<file path="config.mk">
export PLATFORM = ihp-sg13g2
export DESIGN_NAME = execute_stage2_pipe
export DESIGN_NICKNAME = d
export VERILOG_FILES = /design/src/rtl/execute_stage2_pipe_pkg.sv /design/src/rtl/execute_stage2_pipe_cond_eval.sv /design/src/rtl/execute_stage2_pipe.sv
export SDC_FILE = /design/constraint.sdc
export NUM_CORES = 1
export LEC_CHECK = 0
export ABC_AREA = 1
export BUFFER_PORTS_ARGS = -buffer_cell sg13g2_buf_2
export CAP_MARGIN = 15
export CORE_ASPECT_RATIO = 1.25
export CORE_MARGIN = 20
export CORE_UTILIZATION = 56
export DETAILED_ROUTE_END_ITERATION = 8
export PLACE_DENSITY = 0.95
export SETUP_SLACK_MARGIN = 0.5
export SYNTH_ARGS = -nofsm -noshare
export SYNTH_HDL_FRONTEND = slang
export SYNTH_HIERARCHICAL = 1
export SYNTH_SLANG_ARGS = --single-unit
</file>
<file path="constraint.sdc">
create_clock -name clock -period 9.5 [get_ports clock]
set_input_delay 0.95 -clock clock [delete_from_list [all_inputs] [get_ports clock]]
set_output_delay 0.95 -clock clock [all_outputs]
set_load 0.02 [all_outputs]
</file>
<file path="src/rtl/execute_stage2_pipe_pkg.sv">
// Shared types for the MaxiCore32 stage-2 slice: opcodes, condition codes,
// load widths, immediate types and the stage state.
package execute_stage2_pipe_pkg;

   typedef enum logic [4:0] {
      OPCODE_NOP    = 5'h00,
      OPCODE_ALU    = 5'h01,
      OPCODE_ALUM   = 5'h02,
      OPCODE_ALUMI  = 5'h03,
      OPCODE_LOAD   = 5'h04,
      OPCODE_LOADI  = 5'h05,
      OPCODE_STORE  = 5'h06,
      OPCODE_BRANCH = 5'h07,
      OPCODE_JUMP   = 5'h08
   } t_opcode;

   typedef enum logic [3:0] {
      COND_AL = 4'h0,
      COND_EQ = 4'h1,
      COND_NE = 4'h2,
      COND_CS = 4'h3,
      COND_CC = 4'h4,
      COND_MI = 4'h5,
      COND_PL = 4'h6,
      COND_VS = 4'h7,
      COND_VC = 4'h8,
      COND_HI = 4'h9,
      COND_LS = 4'hA,
      COND_GE = 4'hB,
      COND_LT = 4'hC,
      COND_GT = 4'hD,
      COND_LE = 4'hE,
      COND_NV = 4'hF
   } t_alu_condition;

   // CW_WORD is a 16-bit halfword; DWORD/QWORD both load the low 32 bits
   localparam logic [1:0] CW_BYTE  = 2'd0;
   localparam logic [1:0] CW_WORD  = 2'd1;
   localparam logic [1:0] CW_DWORD = 2'd2;
   localparam logic [1:0] CW_QWORD = 2'd3;

   typedef enum logic [1:0] {
      IT_UNSIGNED = 2'd0,
      IT_SIGNED   = 2'd1,
      IT_HIGH     = 2'd2,
      IT_LOW      = 2'd3
   } t_immediate_type;

   typedef enum logic {
      RUN      = 1'b0,
      WAIT_MEM = 1'b1
   } t_stage_state;

   localparam logic [31:0] NOP_WORD = {OPCODE_NOP, 27'h0};

   function automatic logic is_alu_op(input logic [4:0] op);
      return (op == OPCODE_ALU) || (op == OPCODE_ALUM) ||
             (op == OPCODE_ALUMI);
   endfunction

endpackage

</file>
<file path="src/rtl/execute_stage2_pipe_cond_eval.sv">
// Condition-code evaluator: condition + {N,Z,C,V} -> taken.
// Purely combinational so later stages can reuse it.
module execute_stage2_pipe_cond_eval
   import execute_stage2_pipe_pkg::*;
(
   input  logic [3:0] condition,
   input  logic [3:0] flags,
   output logic       taken
);

   logic n, z, c, v;

   assign {n, z, c, v} = flags;

   always_comb begin
      taken = 1'b0;
      case (condition)
         COND_AL: taken = 1'b1;
         COND_EQ: taken = z;
         COND_NE: taken = ~z;
         COND_CS: taken = c;
         COND_CC: taken = ~c;
         COND_MI: taken = n;
         COND_PL: taken = ~n;
         COND_VS: taken = v;
         COND_VC: taken = ~v;
         COND_HI: taken = ~c & ~z;
         COND_LS: taken = c | z;
         COND_GE: taken = ~(n ^ v);
         COND_LT: taken = n ^ v;
         COND_GT: taken = ~z & ~(n ^ v);
         COND_LE: taken = z | (n ^ v);
         default: taken = 1'b0;
      endcase
   end

endmodule

</file>
<file path="src/rtl/execute_stage2_pipe.sv">
// MaxiCore32 stage 2: flags, branches, load extension, writeback strobes.
// Optional FLAG_SET_SELECT_EN: ALU ops update flags only when bit [24] is set.
module execute_stage2_pipe
   import execute_stage2_pipe_pkg::*;
#(
   parameter int DATA_WIDTH      = 32,
   parameter int ADDR_WIDTH      = 32,
   parameter int REG_INDEX_WIDTH = 4,
   parameter int BRANCH_SHADOW   = 1
) (
   input  logic                       clock,
   input  logic                       reset,
   input  logic                       in_valid,
   output logic                       in_ready,
   input  logic [31:0]                inbound_instruction,
   input  logic [ADDR_WIDTH-1:0]      inbound_address,
   input  logic [DATA_WIDTH-1:0]      data_in,
   input  logic                       data_in_valid,
   output logic                       out_valid,
   input  logic                       out_ready,
   output logic [31:0]                outbound_instruction,
   output logic [ADDR_WIDTH-1:0]      outbound_address,
   output logic                       write,
   output logic [REG_INDEX_WIDTH-1:0] write_index,
   output logic [DATA_WIDTH-1:0]      write_data,
   output logic                       write_immediate,
   output logic [15:0]                write_immediate_data,
   output logic [1:0]                 write_immediate_type,
   output logic                       alu_cycle,
   input  logic [DATA_WIDTH-1:0]      alu_result,
   output logic [DATA_WIDTH-1:0]      alu_result_latched,
   input  logic                       alu_carry_out,
   input  logic                       alu_zero_out,
   input  logic                       alu_neg_out,
   input  logic                       alu_over_out,
   output logic                       alu_carry_in,
   output logic                       jump,
   output logic [3:0]                 flags
);

   t_stage_state               state, state_next;
   logic [7:0]                 shadow;
   logic [4:0]                 opcode;
   logic [REG_INDEX_WIDTH-1:0] index;
   logic                       accept, squash, taken, flag_en;

   assign opcode   = inbound_instruction[31:27];
   assign index    = inbound_instruction[20 +: REG_INDEX_WIDTH];
   assign in_ready = (state == RUN) && (!out_valid || out_ready);
   assign accept   = in_valid && in_ready;
   assign squash   = shadow != 8'd0;

`ifdef FLAG_SET_SELECT_EN
   assign flag_en = inbound_instruction[24];
`else
   assign flag_en = 1'b1;
`endif

   execute_stage2_pipe_cond_eval u_cond_eval (
      .condition (inbound_instruction[15:12]),
      .flags     (flags),
      .taken     (taken)
   );

   function automatic logic [DATA_WIDTH-1:0] load_ext(
      input logic [1:0]  cw,
      input logic        sgn,
      input logic [31:0] d
   );
      logic [63:0] v;
      case (cw)
         CW_BYTE: v = {{56{sgn & d[7]}}, d[7:0]};
         CW_WORD: v = {{48{sgn & d[15]}}, d[15:0]};
         default: v = {{32{sgn & d[31]}}, d[31:0]};
      endcase
      return DATA_WIDTH'(v);
   endfunction

   always_ff @(posedge clock or posedge reset) begin
      if (reset) state <= RUN;
      else       state <= state_next;
   end

   always_comb begin
      state_next = state;
      case (state)
         RUN:
            if (accept && !squash && opcode == OPCODE_LOAD &&
                !data_in_valid)
               state_next = WAIT_MEM;
         WAIT_MEM:
            if (data_in_valid) state_next = RUN;
         default: state_next = RUN;
      endcase
   end

   always_ff @(posedge clock or posedge reset) begin
      if (reset) begin
         out_valid            <= 1'b0;
         outbound_instruction <= NOP_WORD;
         outbound_address     <= '0;
         write                <= 1'b0;
         write_index          <= '0;
         write_data           <= '0;
         write_immediate      <= 1'b0;
         write_immediate_data <= 16'h0;
         write_immediate_type <= IT_UNSIGNED;
         alu_cycle            <= 1'b0;
         alu_result_latched   <= '0;
         alu_carry_in         <= 1'b0;
         jump                 <= 1'b0;
         flags                <= 4'h0;
         shadow               <= 8'd0;
      end else begin
         write           <= 1'b0;
         write_immediate <= 1'b0;
         alu_cycle       <= 1'b0;
         jump            <= 1'b0;
         // the pending load waits in the outbound slot with out_valid low
         if (state == WAIT_MEM) begin
            if (data_in_valid) begin
               write      <= 1'b1;
               write_data <= load_ext(outbound_instruction[26:25],
                                      outbound_instruction[24],
                                      data_in[31:0]);
               out_valid  <= 1'b1;
            end
         end else if (accept) begin
            out_valid            <= 1'b1;
            outbound_instruction <= inbound_instruction;
            outbound_address     <= inbound_address;
            if (squash) begin
               shadow               <= shadow - 8'd1;
               outbound_instruction <= NOP_WORD;
            end else if (opcode == OPCODE_LOAD) begin
               write_index <= index;
               if (data_in_valid) begin
                  write      <= 1'b1;
                  write_data <= load_ext(inbound_instruction[26:25],
                                         inbound_instruction[24],
                                         data_in[31:0]);
               end else begin
                  out_valid <= 1'b0;
               end
            end else if (opcode == OPCODE_LOADI) begin
               write_immediate      <= 1'b1;
               write_index          <= index;
               write_immediate_data <= inbound_instruction[15:0];
               write_immediate_type <= inbound_instruction[26:25];
            end else if (is_alu_op(opcode)) begin
               alu_cycle          <= 1'b1;
               write              <= 1'b1;
               write_index        <= index;
               write_data         <= alu_result;
               alu_result_latched <= alu_result;
               if (flag_en) begin
                  flags <= {alu_neg_out, alu_zero_out,
                            alu_carry_out, alu_over_out};
                  alu_carry_in <= alu_carry_out;
               end
            end else if ((opcode == OPCODE_BRANCH ||
                          opcode == OPCODE_JUMP) && taken) begin
               jump               <= 1'b1;
               alu_result_latched <= alu_result;
               shadow             <= 8'(BRANCH_SHADOW);
               if (inbound_instruction[24]) begin
                  write       <= 1'b1;
                  write_index <= index;
                  write_data  <= DATA_WIDTH'(inbound_address);
               end
            end
         end else if (out_ready) begin
            out_valid <= 1'b0;
         end
      end
   end

endmodule

</file>
==> results of run 1 <==
[critical path, stage by stage]
cell     delay (ns)
buf_2          0.08
buf_1          0.22
nand3_1        0.13
nand2_1        0.08
nand2_2        0.06
a21oi_2        0.07
nor2_2         0.04
nand2_2        0.03
nor2b_1        0.13
nand2_1        0.11
nand2_1        0.05
nand3_1        0.29
buf_1          0.25
buf_1          0.23
mux2_1         0.19
[state kept, by name (all words and copies together), names as in the netlist]
register,flops
write_data,32
flags,4
outbound_address,32
out_valid,1
write_immediate,1
alu_cycle,1
state,1
write_immediate_data,16
alu_result_latched,32
outbound_instruction,32
jump,1
write_immediate_type,2
write,1
shadow,8
write_index,4
[worst paths after layout]
check	cells after the start	slack (ns)	from	end
max reg2reg	11	7.33	state$_DFF_PP0_	write_immediate_data[10]$_DFFE_PP0P_
max in group asynchronous	8	7.11	reset	alu_result_latched[2]$_DFFE_PP0P_
min	2	0.29	outbound_instruction[0]$_DFFE_PP0P_	outbound_instruction[0]$_DFFE_PP0P_
min reg2reg	2	0.29	outbound_instruction[0]$_DFFE_PP0P_	outbound_instruction[0]$_DFFE_PP0P_
min in group asynchronous	2	0.94	reset	write_index[3]$_DFFE_PP0P_
max	15	6.81	inbound_instruction[12]	alu_result_latched[22]$_DFFE_PP0P_
[final cells by class]
cell class | count | area [um^2]
Clock inverter | 8 | 43.5
Inverter | 100 | 566
Timing Repair Buffer | 387 | 3350
Fill cell | 1071 | 6710
Sequential cell | 168 | 8230
Multi-Input combinational cell | 605 | 5520
Clock buffer | 49 | 1500
[power by group through the flow]
stage | Sequential (mW) | Combinational [mW] | Clock, mW
floorplan | 1.14 | 0.104 | 0
global placement | 1.10 | 0.240 | 0
detailed placement | 1.10 | 0.249 | 0
CTS | 1.09 | 0.252 | 0.738
global route | 1.10 | 0.274 | 0.769
finish | 1.09 | 0.254 | 0.734
[metal layers]
layer	part of all wire	GRT usage
Metal5	0.000075	0
Metal4	0.068	0.00924
Metal3	0.44	0.192
Metal2	0.50	0.323
[synthesized netlist by cell type (all sizes together) (4+ instances only)]
master / n
dfrbpq: 168
buf: 50
inv: 100
nor3: 16
nand2: 221
xnor2: 6
mux2: 41
nor2: 71
nand2b: 19
o21ai: 89
nor2b: 4
nand3: 26
a21oi: 101
[stage by stage]
| stage | utilization | power [mW] |
|---|---|---|
| finish | 0.741 | 2.08 |
| global placement | 0.681 | 1.34 |
| detailed placement | 0.681 | 1.35 |
| CTS | 0.741 | 2.08 |
| floorplan | - | 1.24 |
| global route | 0.741 | 2.14 |
[logic make-up after synthesis]
logic type,Yosys count
compound gates,194
xor+xnor,8
buf+inv,150
flops,168
mux,41
simple gates,362
==> reports/qor.yml, run 1 <==
detailed_routing:
  routed_wl_um: 40100
  post_drt_wl_per_cell_um: 30.4
  drtAntennaViolNets: 0
  drtIter0Drc: 586
  dr_total_vias: 7924
  wl_metal2_um: 19900
  wl_metal4_um: 2710
  drc_errors: 0
  routed-wl-metal3_um: 17500
  avgViaCountPerCell: 6.02
  firstDrtPassIters: 5
cts:
  cts-resized-gates: 0
  cts_max_level: 5
  cts_buffer_depth: 3
  cts_buffers: 49
  clk_pin_slew_worst_paths_ns: 0.03
  tritoncts: "done"
  clock_sinks: 168
  cts_setup_buffers: 0
  holdBufCountCts: 0
  clock_latency_ns: 0.37
  cts_root_buf: "buf_8"
final_layout:
  nets: 1448
  area_growth_pct: 28.4
  mostFrequentLayoutCells: "297 x buf_2, 205 x nand2_1, 168 x dfrbpq_1, 102 x inv_1, 99 x a21oi_1"
  final_common_cell: "buf_2"
  stdcell_count: 1317
  diodes: 0
  layout-drive-gt1-share: 0.290
  final_cell_area_mm2: 0.0192
place:
  dp_hpwl_um: 32200
  io_buffers: 297
  dp_cells: 1260
  place_area_mm2: 0.0177
  place_ws_ns: 6.49
  gp_congestion: 0.605
floorplan:
  initial_core_util: 0.577
  die_area_mm2: 0.0415
  core_area_mm2: 0.0259
  ios: 298
  die_w_um: 186
  die_height_um: 223
  rows: 47
  taps: 0
grt:
  antenna_found_initial: 0
  grt_usage: 0.127
  grt_pass1_vias: 7790
  overflow: 0
  grt_max_degree: 17
  grt_pass1_wl_um: 58500
run_status:
  failed_checks: "max-fanout violations"
  outcome: "finished, violations left"
yosys:
  synth-seq-area-share: 0.550
  synth_top_area_cell: "dfrbpq_1"
  synth_comb_area_leader: "simple AND/OR/NAND/NOR gates"
  synthMuxAreaShare: 0.0497
  synthTopCellsByArea: "dfrbpq_1 55%, nand2_1 9.9%, a21oi_1 6.0%"
  ys_warn_count: 4
  syn_inst: 923
  yosysTopAreaCellShare: 0.550
  synth_fp_nets: 1060
  synth-seq-cells: 168
  synth-main-ff-cell: "dfrbpq_1"
  syn_area_mm2: 0.0150
  synth-compound-area-share: 0.119
  yosys.area_share.simple: 0.192
  synth_xor_area_frac: 0.00776
  synth.avg_cell_area_um2: 16.2
  synth_cell_types: 31
sta:
  fanout_violations: 1
  fin_ws_ns: 6.81
  final.min_clock_period_ns: 2.69
  whs_ns: 0.289
  max_freq_mhz: 372
  max_slew.worst_pin.slew_ns: 0.338
  hold_viol_final: 0
  relSlewSlack: 0.865
  rsz0062_at_grt: "false"
  drv_slew: 0
  fin_crit_sh: 0.283
  finClkSkew_ns: 0.00999
  setup_violations: 0
  tns_ns: 0
power:
  swShare: 0.200
  switchingPower_uw: 416
  leakagePower_nw: 581
  combPwrFrac: 0.122
  worst_ir_drop_vdd_mv: 1.53
  powerDensity_mw_per_mm2: 108
  clockPowerShare: 0.353
  internal-power_mw: 1.66
  p_seq_frac: 0.525
critical_path:
  critPathMaxFanout: 8
  worst_setup_path_start_kind: "input pin"
  end_kind: "flip-flop"
  path_class: "input pin to flip-flop"
  cp.arrival_ns: 2.93
  cp_data_required_time_ns: 9.74
worst_hold_path:
  hp-class: "flip-flop to flip-flop"
flow_run:
  maxCapViolCount: 0
Note: power is estimated with default switching activity, not from simulation.
==> run 2: changes to the inputs <==
--- a/config.mk
+++ b/config.mk
@@ -10,9 +10,9 @@
 export CAP_MARGIN = 15
 export CORE_ASPECT_RATIO = 1.25
 export CORE_MARGIN = 20
-export CORE_UTILIZATION = 56
+export CORE_UTILIZATION = 52
 export DETAILED_ROUTE_END_ITERATION = 8
-export PLACE_DENSITY = 0.95
+export PLACE_DENSITY = 0.9
 export SETUP_SLACK_MARGIN = 0.5
 export SYNTH_ARGS = -nofsm -noshare
 export SYNTH_HDL_FRONTEND = slang
==> constraint.sdc (replaced) <==
create_clock -name clock -period 2.6 [get_ports clock]
set_input_delay 0.26 -clock clock [delete_from_list [all_inputs] [get_ports clock]]
set_output_delay 0.26 -clock clock [all_outputs]
set_load 0.02 [all_outputs]
==> reports/qor.yml, run 2 (synthesis gave the netlist of run 1 again) <==
run_status:
  outcome: "finished, violations left"
  failed_checks: "max-fanout violations"
place:
  gp_congestion: 0.596
  dp_hpwl_um: 31700
  io_buffers: 297
sta:
  finClkSkew_ns: 0.00882
  rsz0062_at_grt: "false"
  fin_crit_sh: 0.706
  relSlewSlack: 0.860
  fanout_violations: 1
  hold_viol_final: 0
  tns_ns: 0
  max_freq_mhz: 545
  drv_slew: 0
  max_slew.worst_pin.slew_ns: 0.351
  final.min_clock_period_ns: 1.84
  setup_violations: 0
floorplan:
  rows: 49
  die_height_um: 230
  initial_core_util: 0.534
  die_w_um: 192
  taps: 0
  core_area_mm2: 0.0280
  ios: 298
  die_area_mm2: 0.0440
critical_path:
  worst_setup_path_start_kind: "flip-flop"
  max_stage_delay_ns: 0.32
  crit_buf_inv: 1
  path_class: "flip-flop to flip-flop"
  cpMostUsedCell: "nand2_2"
  critical-path-top-delay-family: "simple AND/OR/NAND/NOR gates"
  end_kind: "flip-flop"
  cp_data_required_time_ns: 2.85
  cp.arrival_ns: 2.08
  crit_chain: "xnor2_1 -> nand2b_1 -> nand2_1 -> nand2_2 -> nand2_2 -> nand2_2 -> nand2_2 -> nor2b_1 -> nand3_1 -> nand3_1 -> nand3_1 -> buf_1 -> nand2_1 -> nand2_1"
  slowest_stage: "nand3_1"
  critPathMaxFanout: 8
grt:
  grt_usage: 0.118
  grt_pass1_wl_um: 57500
  grt_max_degree: 17
  overflow: 0
  grt_pass1_vias: 7727
  antenna_found_initial: 0
cts:
  clock_latency_ns: 0.37
  clock_sinks: 168
  cts_root_buf: "buf_8"
  cts_max_level: 5
  cts_buffer_depth: 3
  tritoncts: "done"
  holdBufCountCts: 0
  cts_buffers: 49
  clk_pin_slew_worst_paths_ns: 0.03
  cts-resized-gates: 0
final_layout:
  mostFrequentLayoutCells: "301 x buf_2, 205 x nand2_1, 168 x dfrbpq_1, 101 x inv_1, 99 x a21oi_1"
  diodes: 0
  final_common_cell: "buf_2"
  utilization: 0.688
  layout-drive-gt1-share: 0.295
  nets: 1451
  area_growth_pct: 28.7
flow_run:
  maxCapViolCount: 0
power:
  worst_ir_drop_vdd_mv: 14.0
  powerDensity_mw_per_mm2: 395
  leakagePower_nw: 698
detailed_routing:
  routed_wl_um: 39600
  dr_total_vias: 7731
  avgViaCountPerCell: 5.86
  drtAntennaViolNets: 0
  post_drt_wl_per_cell_um: 30.0
  drtIter0Drc: 567
  firstDrtPassIters: 4
  drc_errors: 0
worst_hold_path:
  hp-class: "input pin to flip-flop"
-- run 2: cell types whose count changed in the layout (fill, tap and decap cells not counted) --
cell	previous run	this run
buf_2	297	301
buf_1	90	87
inv_2	3	4
buf_4	0	2
inv_1	102	101
-- run 2: per-stage QoR --
step | instance area [um^2] | setup slack (ns) | hold WS, ns | total power, mW | std cells
after floorplan | 15000 | 0.678 | 0.286 | 4.52 | 923
after global placement | 17700 | 0.490 | 0.278 | 4.89 | 1261
after detailed placement | 17700 | 0.413 | 0.281 | 4.92 | 1261
after CTS | 19200 | 0.647 | 0.0437 | 7.61 | 1318
after global routing | 19300 | 0.554 | 0.0416 | 7.82 | 1320
final | 19300 | 0.764 | 0.0653 | 7.60 | 1320
-- run 2: report_power, final --
group | internal [mW] | total (mW) | switching, mW
Sequential | 3.88 | 3.99 | 0.114
Clock | 1.83 | 2.70 | 0.863
Combinational | 0.372 | 0.917 | 0.545
-- run 2: worst reg2reg max path: stages, from the launching register on --
cell	delay, ns
dfrbpq_1	0.26
xnor2_1	0.14
nand2b_1	0.10
nand2_1	0.05
nand2_2	0.05
nand2_2	0.04
nand2_2	0.04
nand2_2	0.03
nor2b_1	0.12
nand3_1	0.14
nand3_1	0.08
nand3_1	0.32
buf_1	0.22
nand2_1	0.06
nand2_1	0.06
-- run 2: repair_timing --
item | in CTS | in global routing
hold endpoints to repair | 0 | 0
endpoints found under the setup margin | 0 | 17
setup buffers | 0 | 2
-- run 2: path summary, 6_finish.rpt --
| kind | from | endpoint | slack, ns | cells after the start |
|---|---|---|---|---|
| worst max-delay path | flags[3]$_DFFE_PP0P_ | write_data[27]$_DFFE_PP0P_ | 0.76 | 14 |
| worst min register to register | write_data[30]$_DFFE_PP0P_ | write_data[30]$_DFFE_PP0P_ | 0.29 | 2 |
| min in group asynchronous | reset | outbound_address[21]$_DFFE_PP0P_ | 0.18 | 2 |
| worst max register to register | flags[3]$_DFFE_PP0P_ | write_data[27]$_DFFE_PP0P_ | 0.76 | 14 |
| max in group asynchronous | reset | alu_result_latched[17]$_DFFE_PP0P_ | 1.65 | 5 |
| worst min-delay path | inbound_instruction[16] | outbound_instruction[16]$_DFFE_PP0P_ | 0.07 | 3 |
-- run 2: layout make-up --
class / instances / area, um^2
flip-flops and latches: 168 / 8230
repair buffers: 390 / 3390
inverters: 100 / 568
multi-input cells: 605 / 5520
clock buffers: 49 / 1500
clock inverters: 8 / 43.5
fillers: 1287 / 8750
-- run 2: metal layers --
layer   up-vias  track usage  share of wire  wire length, um
Metal3      255        0.178           0.44            17400
Metal5        -            0              0                0
Metal1     3895            -              -                -
Metal4        0       0.0103          0.058             2280
Metal2     3581        0.300           0.50            19900
==> run 3: changes to the inputs <==
==> constraint.sdc (replaced) <==
create_clock -name clock -period 1.9 [get_ports clock]
set_input_delay 0.19 -clock clock [delete_from_list [all_inputs] [get_ports clock]]
set_output_delay 0.19 -clock clock [all_outputs]
set_load 0.02 [all_outputs]
==> reports/qor.yml, run 3 (synthesis gave the netlist of run 1 again) <==
power:
  internal-power_mw: 8.46
  worst_ir_drop_vdd_mv: 10.1
  clockPowerShare: 0.349
  swShare: 0.212
  switchingPower_mw: 2.27
  powerDensity_mw_per_mm2: 497
  leakagePower_nw: 636
  p_seq_frac: 0.512
  combPwrFrac: 0.139
grt:
  overflow: 0
  grt_max_degree: 17
  grt_pass1_wl_um: 62200
  grt_pass1_vias: 8004
  antenna_found_initial: 0
  grt_usage: 0.129
detailed_routing:
  wl_metal2_um: 24300
  routed_wl_um: 48100
  firstDrtPassIters: 5
  avgViaCountPerCell: 6.32
  post_drt_wl_per_cell_um: 34.0
  drtAntennaViolNets: 0
  drtIter0Drc: 791
  wl_metal4_um: 4650
  maxUsedRoutingLayer: "Metal5"
  routed-wl-metal3_um: 19100
  drc_errors: 0
  dr_total_vias: 8932
place:
  place_ws_ns: 0.0861
  gp_congestion: 0.606
  dp_cells: 1273
  io_buffers: 297
  dp_hpwl_um: 32400
critical_path:
  regToRegStartpoint: "flags[3]$_DFFE_PP0P_"
  end_kind: "flip-flop"
  worst_setup_path_start_kind: "flip-flop"
  cp_data_required_time_ns: 2.15
  startpoint: "flags[3]$_DFFE_PP0P_"
  reg2reg_slack_ns: 0.17
  path_class: "flip-flop to flip-flop"
  ff2ff_path_depth: 15
  slowest_stage: "dfrbpq_2"
  reg2reg_to: "write_data[6]$_DFFE_PP0P_"
  crit_chain: "xnor2_1 -> nand2b_1 -> nand2_1 -> nand2_2 -> nand2_2 -> nand2_2 -> nand2_2 -> nor2b_2 -> nand3_1 -> nand3_1 -> nand3_1 -> buf_8 -> buf_8 -> nand2_1 -> nand2_1"
  endpoint: "write_data[6]$_DFFE_PP0P_"
  max_stage_delay_ns: 0.24
  cp.arrival_ns: 1.99
  critPathMaxFanout: 8
  cpMostUsedCell: "nand2_2"
floorplan:
  die_w_um: 192
  taps: 0
  core_area_mm2: 0.0280
  die_height_um: 230
  ios: 298
  rows: 49
  initial_core_util: 0.534
  die_area_mm2: 0.0440
sta:
  fin_ws_ns: 0.167
  finClkSkew_ns: 0.0334
  drv_slew: 0
  setup_violations: 0
  final.min_clock_period_ns: 1.73
  max_freq_mhz: 577
  max_slew.worst_pin.slew_ns: 0.355
  fanout_violations: 1
  hold_viol_final: 0
  fin_crit_sh: 0.912
  whs_ns: 0.0197
  tns_ns: 0
  relSlewSlack: 0.859
  rsz0062_at_grt: "true"
final_layout:
  nets: 1544
  area_growth_pct: 44.2
  stdcell_count: 1413
  layout-drive-gt1-share: 0.367
  n_fill_cell: 1002
  diodes: 0
  utilization: 0.771
  mostFrequentLayoutCells: "316 x buf_2, 162 x dfrbpq_1, 160 x nand2_1, 101 x inv_1, 93 x buf_1"
  final_common_cell: "buf_2"
cts:
  tritoncts: "done"
  cts_root_buf: "buf_8"
  cts_buffers: 49
  cts_buffer_depth: 3
  clk_pin_slew_worst_paths_ns: 0.04
  cts_max_level: 5
  clock_latency_ns: 0.39
  clock_sinks: 168
worst_hold_path:
  min_path_cells: 3
  hp-class: "input pin to flip-flop"
flow_run:
  maxCapViolCount: 0
run_status:
  outcome: "finished, violations left"
  failed_checks: "max-fanout violations"
-- run 3: metrics by stage --
step	area [um^2]	power (mW)
global route	21600	11.0
finish	21600	10.7
floorplan	15000	6.17
detailed placement	17900	6.75
global placement	17900	6.69
CTS	20400	10.5
-- run 3: metal layers --
layer	vias up	GRT usage
Metal1	4104	-
Metal2	4200	0.336
Metal3	620	0.184
Metal4	8	0.0136
Metal5	-	0
-- run 3: power groups by stage --
stage	clock network, mW	logic [mW]	registers, mW
detailed placement	0	1.25	5.50
floorplan	0	0.522	5.65
CTS	3.71	1.36	5.47
finish	3.75	1.49	5.49
global route	3.91	1.59	5.52
global placement	0	1.21	5.48
-- run 3: worst min path at each step --
stage / from / end / slack, ns
4_1_cts: inbound_address[5] / outbound_address[5]$_DFFE_PP0P_ / 0.0004
2_1_floorplan: shadow[0]$_DFFE_PP0P_ / shadow[0]$_DFFE_PP0P_ / 0.29
6_report: inbound_address[22] / outbound_address[22]$_DFFE_PP0P_ / 0.02
5_1_grt: alu_result[8] / alu_result_latched[8]$_DFFE_PP0P_ / -0.01
3_3_place_gp: alu_result_latched[26]$_DFFE_PP0P_ / alu_result_latched[26]$_DFFE_PP0P_ / 0.28
3_5_place_dp: outbound_instruction[29]$_DFFE_PP0P_ / outbound_instruction[29]$_DFFE_PP0P_ / 0.28
-- run 3: area by class of cell --
class / count / area (um^2) / area share
flip-flops and latches: 168 / 8240 / 0.382
multi-input cells: 605 / 5800 / 0.269
repair buffers: 483 / 5420 / 0.251
clock buffers: 49 / 1500 / 0.0697
inverters: 100 / 572 / 0.0265
clock inverters: 8 / 43.5 / 0.00202
-- run 3: critical path: cells and delay by family (launching register included) --
family | cells | cell delay (ns)
xor+xnor | 1 | 0.11
flops | 1 | 0.24
buf+inv | 2 | 0.26
simple gates | 12 | 0.98
-- run 3: repair_timing --
| item | CTS | global route |
|---|---|---|
| hold buffers | 31 | 4 |
| setup buffers | 19 | 29 |
| pin swaps | 15 | 34 |
| gates resized for setup | 63 | 116 |
| endpoints found under the setup margin | 126 | 134 |
| endpoints found under the hold margin | 36 | 6 |
